File: src/rtl/gcounter_param.sv
// Parametrised Gray/binary up-down counter with load, wrap-or-saturate policy
// and a registered limit-event pulse. All outputs come straight from flops.
module gcounter_param #(
    parameter int unsigned WIDTH = 32,
    parameter bit          GRAY  = 1'b1,
    parameter bit          WRAP  = 1'b1
) (
    input  logic             clk,
    input  logic             reset,
    input  logic             en,
    input  logic             up,
    input  logic             load,
    input  logic [WIDTH-1:0] load_val,
    output logic [WIDTH-1:0] q,
    output logic [WIDTH-1:0] bin,
    output logic             ovf
);

    localparam logic [WIDTH-1:0] MAX_VAL = '1;
    localparam logic [WIDTH-1:0] MIN_VAL = '0;

    // Output encoding of a binary value: reflected Gray or pass-through.
    function automatic logic [WIDTH-1:0] code(input logic [WIDTH-1:0] x);
        if (GRAY) begin
            return x ^ (x >> 1);
        end
        return x;
    endfunction

    logic [WIDTH-1:0] bin_nxt;
    logic             ovf_nxt;
    logic             at_max;
    logic             at_min;
    logic             past_limit;

    assign at_max     = (bin == MAX_VAL);
    assign at_min     = (bin == MIN_VAL);
    assign past_limit = up ? at_max : at_min;

    // Next binary value and limit-event flag; priority is load, then en.
    always_comb begin
        bin_nxt = bin;
        ovf_nxt = 1'b0;
        if (load) begin
            bin_nxt = load_val;
        end else if (en) begin
            if (past_limit) begin
                ovf_nxt = 1'b1;
                if (WRAP) begin
                    bin_nxt = up ? MIN_VAL : MAX_VAL;
                end
            end else begin
                bin_nxt = up ? (bin + WIDTH'(1)) : (bin - WIDTH'(1));
            end
        end
    end

    // q and bin share one state update so they never disagree.
    always_ff @(posedge clk) begin
        if (reset) begin
            bin <= '0;
            q   <= '0;
            ovf <= 1'b0;
        end else begin
            bin <= bin_nxt;
            q   <= code(bin_nxt);
            ovf <= ovf_nxt;
        end
    end

endmodule

File: config.mk
export PLATFORM = asap7
export DESIGN_NAME = gcounter_param
export DESIGN_NICKNAME = d
export VERILOG_FILES = /design/src/rtl/gcounter_param.sv
export SDC_FILE = /design/constraint.sdc
export NUM_CORES = 1
export LEC_CHECK = 0
export BUFFER_PORTS_ARGS = -buffer_cell BUFx2_ASAP7_75t_R
export CELL_PAD_IN_SITES_DETAIL_PLACEMENT = 0
export CELL_PAD_IN_SITES_GLOBAL_PLACEMENT = 1
export CORE_MARGIN = 1.5
export CORE_UTILIZATION = 40
export CORNER = TC
export DETAILED_ROUTE_END_ITERATION = 6
export PLACE_DENSITY_LB_ADDON = 0.1
export SKIP_CTS_REPAIR_TIMING = 1
export SLEW_MARGIN = 20
export SYNTH_ARGS = -nofsm -noshare
export SYNTH_HDL_FRONTEND = slang
export SYNTH_SLANG_ARGS = --single-unit
File: constraint.sdc
# times in ps, capacitances in fF
create_clock -name clk -period 890 [get_ports clk]
set_input_delay 89 -clock clk [delete_from_list [all_inputs] [get_ports clk]]
set_output_delay 89 -clock clk [all_outputs]
set_load 5 [all_outputs]
==> results of run 1 <==
[registers in the layout, summed over array words and instances, names as in the netlist]
signal	flops
q	32
bin	31
ovf	1
[final timing paths]
kind	startpoint	to	slack, ps	cells after the start
setup / recovery	up	q[14]	386	12
hold / removal	load_val[0]	bin[0]	62	4
setup reg to reg	bin[0]	q[14]	422	10
hold reg to reg	q[31]	ovf	115	2
[report_power, final]
part           leakage, uW  internal [uW]  switching [uW]
Clock              0.00362           54.5            37.3
Sequential          0.0145           98.0            12.4
Combinational       0.0520           58.7            66.4
Total               0.0701            211             116
[worst register-to-register path: cells and delay by family, from the launching register on]
family,cells,stage delay [ps]
buf+inv,1,34
simple gates,4,122
compound gates,3,124
flops,1,85
xor+xnor,1,36
fa+ha+maj,1,56
[Yosys cell counts, types with 26 or more instances]
| library cell | number |
|---|---|
| AND4x1 | 29 |
| AND3x1 | 26 |
| AND2x2 | 65 |
| NAND2x1 | 41 |
| OR3x1 | 31 |
| NOR2x1 | 31 |
| XNOR2x2 | 27 |
| DFFHQNx1 | 64 |
| AO21x1 | 32 |
| OA21x2 | 34 |
| BUFx2 | 50 |
| INVx1 | 85 |
[kinds of logic (layout without fill, tap and decap cells)]
logic type	count (synthesis)	count (layout)	share of synthesized area, %
AO/OA/AOI/OAI	143	143	21.76
XOR/XNOR	53	53	10.69
adder cells (fa/ha/maj)	1	1	0.2545
buffers and inverters	146	208	10.78
flip-flops	64	64	23.26
AND/OR/NAND/NOR	283	283	33.26
[routing by layer]
metal	track usage [%]	vias to the layer above	wire, um
M7	0	-	0
M6	0	0	0
M5	1.929	0	57
M4	2.183	67	183
M3	15.93	406	987
M2	21.19	3505	908
M1	-	2480	-
[metrics by stage]
stage / utilization (%) / cell area [sq um] / std cells / power (uW)
after floorplan: - / 80.22 / 690 / 218.3
after global placement: 43.39 / 86.18 / 840 / 238.8
after detailed placement: 43.39 / 86.18 / 840 / 239.2
after CTS: 44.69 / 88.76 / 856 / 328.7
after global routing: 44.69 / 88.76 / 856 / 337.1
final: 44.69 / 88.76 / 856 / 327.3
[final cells by class]
type                    count  area share (%)
flip-flops and latches     64           21.02
clock buffers              13           2.595
clock inverters             3          0.3121
well taps                 104           3.417
repair buffers            106           8.788
inverters                  86           4.254
multi-input cells         480           59.61
==> qor.yml, run 1 <==
status: "complete, no violations"
viasPerCell: 7.544
clock_latency_ps: 65
worst-path-buf-inv: 3
ctsHtreeMaxLevel: 3
yosysTopAreaCell: "DFFHQNx1"
die_area_sq_um: 294.5
synth.yosys.seq_area_share_pct: 23.26
syn_area_per_cell_sq_um: 0.1163
drc_errors: 0
gp_congestion: 0.5477
num_vias: 6458
drt-total-wl_um: 2136
numCtsBuffers: 9
syn_to_final_growth_pct: 10.65
layout_commonest_cell: "BUFx2"
rows: 52
io_buffers: 101
initial_core_util_pct: 40.38
worst_pin_slew_ps: 181.6
fin_crit_sh_pct: 56.61
path_clk_slew_ps: 23
cp-end-kind: "flop"
synth.top_cell.area_share_pct: 23.26
grt_max_degree: 61
whs_ps: 62.23
worstSetupPathType: "in2reg"
cp_slowest_cell: "BUFx3"
regArea_sq_um: 18.66
cts-root-buf: "BUFx4"
die_x_um: 17.16
nets: 785
die_h_um: 17.16
pre_cts_ws_ps: 320.9
grt_pass1_wl_um: 3193
drv_slew: 0
clk_path_buf_depth: 2
ys_warn_count: 1
wl_per_cell_um: 2.495
cts_tree: "done"
numClockSinks: 64
synth_ff_type: "DFFHQNx1"
critPathTopFamily: "compound AO/OA/AOI/OAI gates"
grt-ovfl-total: 0
hold_viol: 0
crit_path_start_kind: "input pin"
grt_pass1_vias: 5684
fmax_mhz: 1985
rsz0062_at_grt: "no"
core_sq_um: 198.6
worst_slack_ps: 386.2
async_flop_share_pct: 0
grt_use_total_pct: 8.484
ys_top_cells_by_area: "DFFHQNx1 (23%), AND2x2 (7.1%), XNOR2x2 (5.4%)"
fin_crit_ps: 503.8
min_path_type: "in2reg"
cp.arrival_ps: 554
leakage_uw: 0.07013
slew_headroom_pct: 43.24
finalClockSkew_ps: 4.818
fillers: 1078
final-setup-viol-count: 0
diodes: 0
multi_input_area_sq_um: 52.91
syn_inst: 690
drt_pass1_iterations: 4
ant_nets: 0
drive_gt1_share_pct: 40.82
ys_types: 41
ioPinCount: 102
ir_worst_vdd_mv: 1.099
layout_common_cells: "BUFx2 (102), INVx1 (85), AND2x2 (65)"
crit_chain: "BUFx2, BUFx3, FAx1, INVx1, AO21x1, AO221x1, OR2x2, AND3x1, OR4x1, OA211x2, XOR2x2, AND2x2"
syn_nets: 728
synth_area_sq_um: 80.22
crit_fanout: 60
setup_tns_ps: 0
max-cap-violations: 0
required_ps: 940
power_density_mw_per_mm2: 3688
first_iter_violations: 183
dp_hpwl_um: 1576
synth-seq-cells: 64
critPathMaxStageDelay_ps: 66
No activity file was read; power rests on OpenSTA's default activity.
==> run 2: changes to the inputs <==
clock period = 420 ps   (was 890 ps; I/O delays follow)
==> run 2 against run 1 <==
Setup slack got worse by 370 ps. Cell area increased by 4.7%. Combinational power increased by 130%. Core utilization increased by 2.1 points. Sequential share of layout area decreased by 0.93 points. Flip-flop and latch count unchanged. Clock power increased by 78%. Via count increased by 4.6%. Critical path type is now reg2reg. Largest power group unchanged.
==> qor.yml, run 2 (same netlist as run 1, synthesis figures left out) <==
min_path_type: "in2reg"  # unchanged
io_buffers: 101  # unchanged
largestRegisters: "q: 32 flops, bin: 31 flops, ovf: 1 flops"  # unchanged
cp_slowest_cell: "DFFHQNx1"  # was BUFx3
layout_common_cells: "BUFx2 (102), INVx1 (85), AND2x2 (65)"  # unchanged
core_sq_um: 198.6  # unchanged
wl_per_cell_um: 2.440  # was 2.495 um
fmax_mhz: 2462
power_density_mw_per_mm2: 7312  # was 3688 mW/mm^2
first_iter_violations: 162  # was 183
nets: 835  # was 785
drt_pass1_iterations: 6  # was 4
fin_area_sq_um: 92.93  # was 88.76 sq um
worstSetupPathType: "reg2reg"  # was in2reg
numClockSinks: 64  # unchanged
clock_latency_ps: 64  # was 65 ps
ir_worst_vdd_mv: 2.201  # was 1.099 mV
grt_pass1_wl_um: 3333  # was 3193 um
num_vias: 6755  # was 6458
final-setup-viol-count: 0  # unchanged
cts-root-buf: "BUFx4"  # unchanged
grt_pass1_vias: 5994  # was 5684
cp.arrival_ps: 457  # was 554 ps
place_area_sq_um: 90.80  # was 86.18 sq um
drv_slew: 0  # unchanged
crit_path_start_kind: "flop"  # was input pin
dp_hpwl_um: 1714  # was 1576 um
required_ps: 471  # was 940 ps
die_x_um: 17.16  # unchanged
max-cap-violations: 0  # unchanged
fin_crit_sh_pct: 96.71
initial_core_util_pct: 40.38  # unchanged
viasPerCell: 7.456  # was 7.544
fin_crit_ps: 406.2
rsz0062_at_grt: "no"  # unchanged
grt_use_total_pct: 8.872  # was 8.484%
setup_tns_ps: 0  # unchanged
clk_path_buf_depth: 2  # unchanged
die_area_sq_um: 294.5  # unchanged
finalClockSkew_ps: 5.012  # was 4.818 ps
largest_reg_flops: 32  # unchanged
leakage_uw: 0.07647  # was 0.07013 uW
die_h_um: 17.16  # unchanged
rows: 52  # unchanged
ctsHtreeMaxLevel: 3  # unchanged
gp_congestion: 0.5999  # was 0.5477
path_clk_slew_ps: 25  # was 23 ps
critPathMaxStageDelay_ps: 89  # was 66 ps
numCtsBuffers: 9  # unchanged
status: "complete, no violations"  # unchanged
regMostFlops: "q"  # unchanged
crit_fanout: 10  # was 60
ioPinCount: 102  # unchanged
cts_tree: "done"  # unchanged
drt-total-wl_um: 2211  # was 2136 um
grt-ovfl-total: 0  # unchanged
critPathTopFamily: "simple AND/OR/NAND/NOR gates"  # was compound AO/OA/AOI/OAI gates
crit_chain: "AND4x1, AND3x1, AND3x1, AO21x1, AO21x1, AO21x1, AOI221x1, XOR2x2, AND2x4"  # was BUFx2, BUFx3, FAx1, INVx1, AO21x1, AO221x1, OR2x2, AND3x1, OR4x1, OA211x2, XOR2x2, AND2x2
whs_ps: 12.50  # was 62.23 ps
layout_commonest_cell: "BUFx2"  # unchanged
grt_max_degree: 56  # was 61
syn_to_final_growth_pct: 15.85  # was 10.65%
fin_util_pct: 46.79  # was 44.69%
hold_viol: 0  # unchanged
cp-end-kind: "flop"  # unchanged
ant_nets: 0  # unchanged
slew_headroom_pct: 58.50  # was 43.24%
drive_gt1_share_pct: 44.64  # was 40.82%
crit_path_frequent_cell: "AO21x1"
diodes: 0  # unchanged
worst-path-buf-inv: 0  # was 3
design_power_total_uw: 679.5  # was 327.3 uW
worst_pin_slew_ps: 132.8  # was 181.6 ps
drc_errors: 0  # unchanged
-- run 2: final timing paths --
kind,slack (ps),end,startpoint,depth (start not counted)
hold / removal,13,bin[0],load_val[0],4
setup reg to reg,14,q[27],bin[15],9
setup / recovery,14,q[27],bin[15],9
hold reg to reg,111,bin[4],bin[4],3
-- run 2: worst register-to-register path: stages (launching register included) --
cell      delay, ps
DFFHQNx1         89
AND4x1           59
AND3x1           35
AND3x1           27
AO21x1           28
AO21x1           28
AO21x1           23
AOI221x1         36
XOR2x2           51
AND2x4           18
-- run 2: power breakdown --
group / total (uW) / switching, uW / internal, uW
combinational: 289 / 151 / 137
sequential: 228 / 19.9 / 208
clock: 163 / 72.2 / 90.9
-- run 2: final cells by class --
| type | count | area [sq um] |
|---|---|---|
| multi-input combinational | 480 | 52.91 |
| inverter | 86 | 3.776 |
| sequential | 64 | 18.68 |
| fill | 1076 | 105.7 |
| clock buffer | 14 | 1.954 |
| timing repair buffer | 156 | 12.41 |
| clock inverter | 2 | 0.1750 |
| tap | 104 | 3.033 |
-- run 2: layer usage --
layer / wire length [um] / vias to the layer above / GRT usage, % / share of wire [%]
M7: 0 / - / 0 / 0
M6: 0 / 0 / 0 / 0
M5: 61 / 2 / 2.091 / 2.8
M4: 190 / 86 / 2.314 / 8.6
M3: 1020 / 466 / 16.70 / 46
M2: 938 / 3622 / 21.99 / 42
M1: - / 2579 / - / -
-- run 2: through the flow --
| step | instances | setup slack, ps |
|---|---|---|
| after floorplan | 690 | 2.240 |
| after CTS | 906 | 16.75 |
| final | 906 | 13.83 |
| after global routing | 906 | 1.400 |
| after detailed placement | 890 | 8.275 |
| after global placement | 890 | 11.95 |
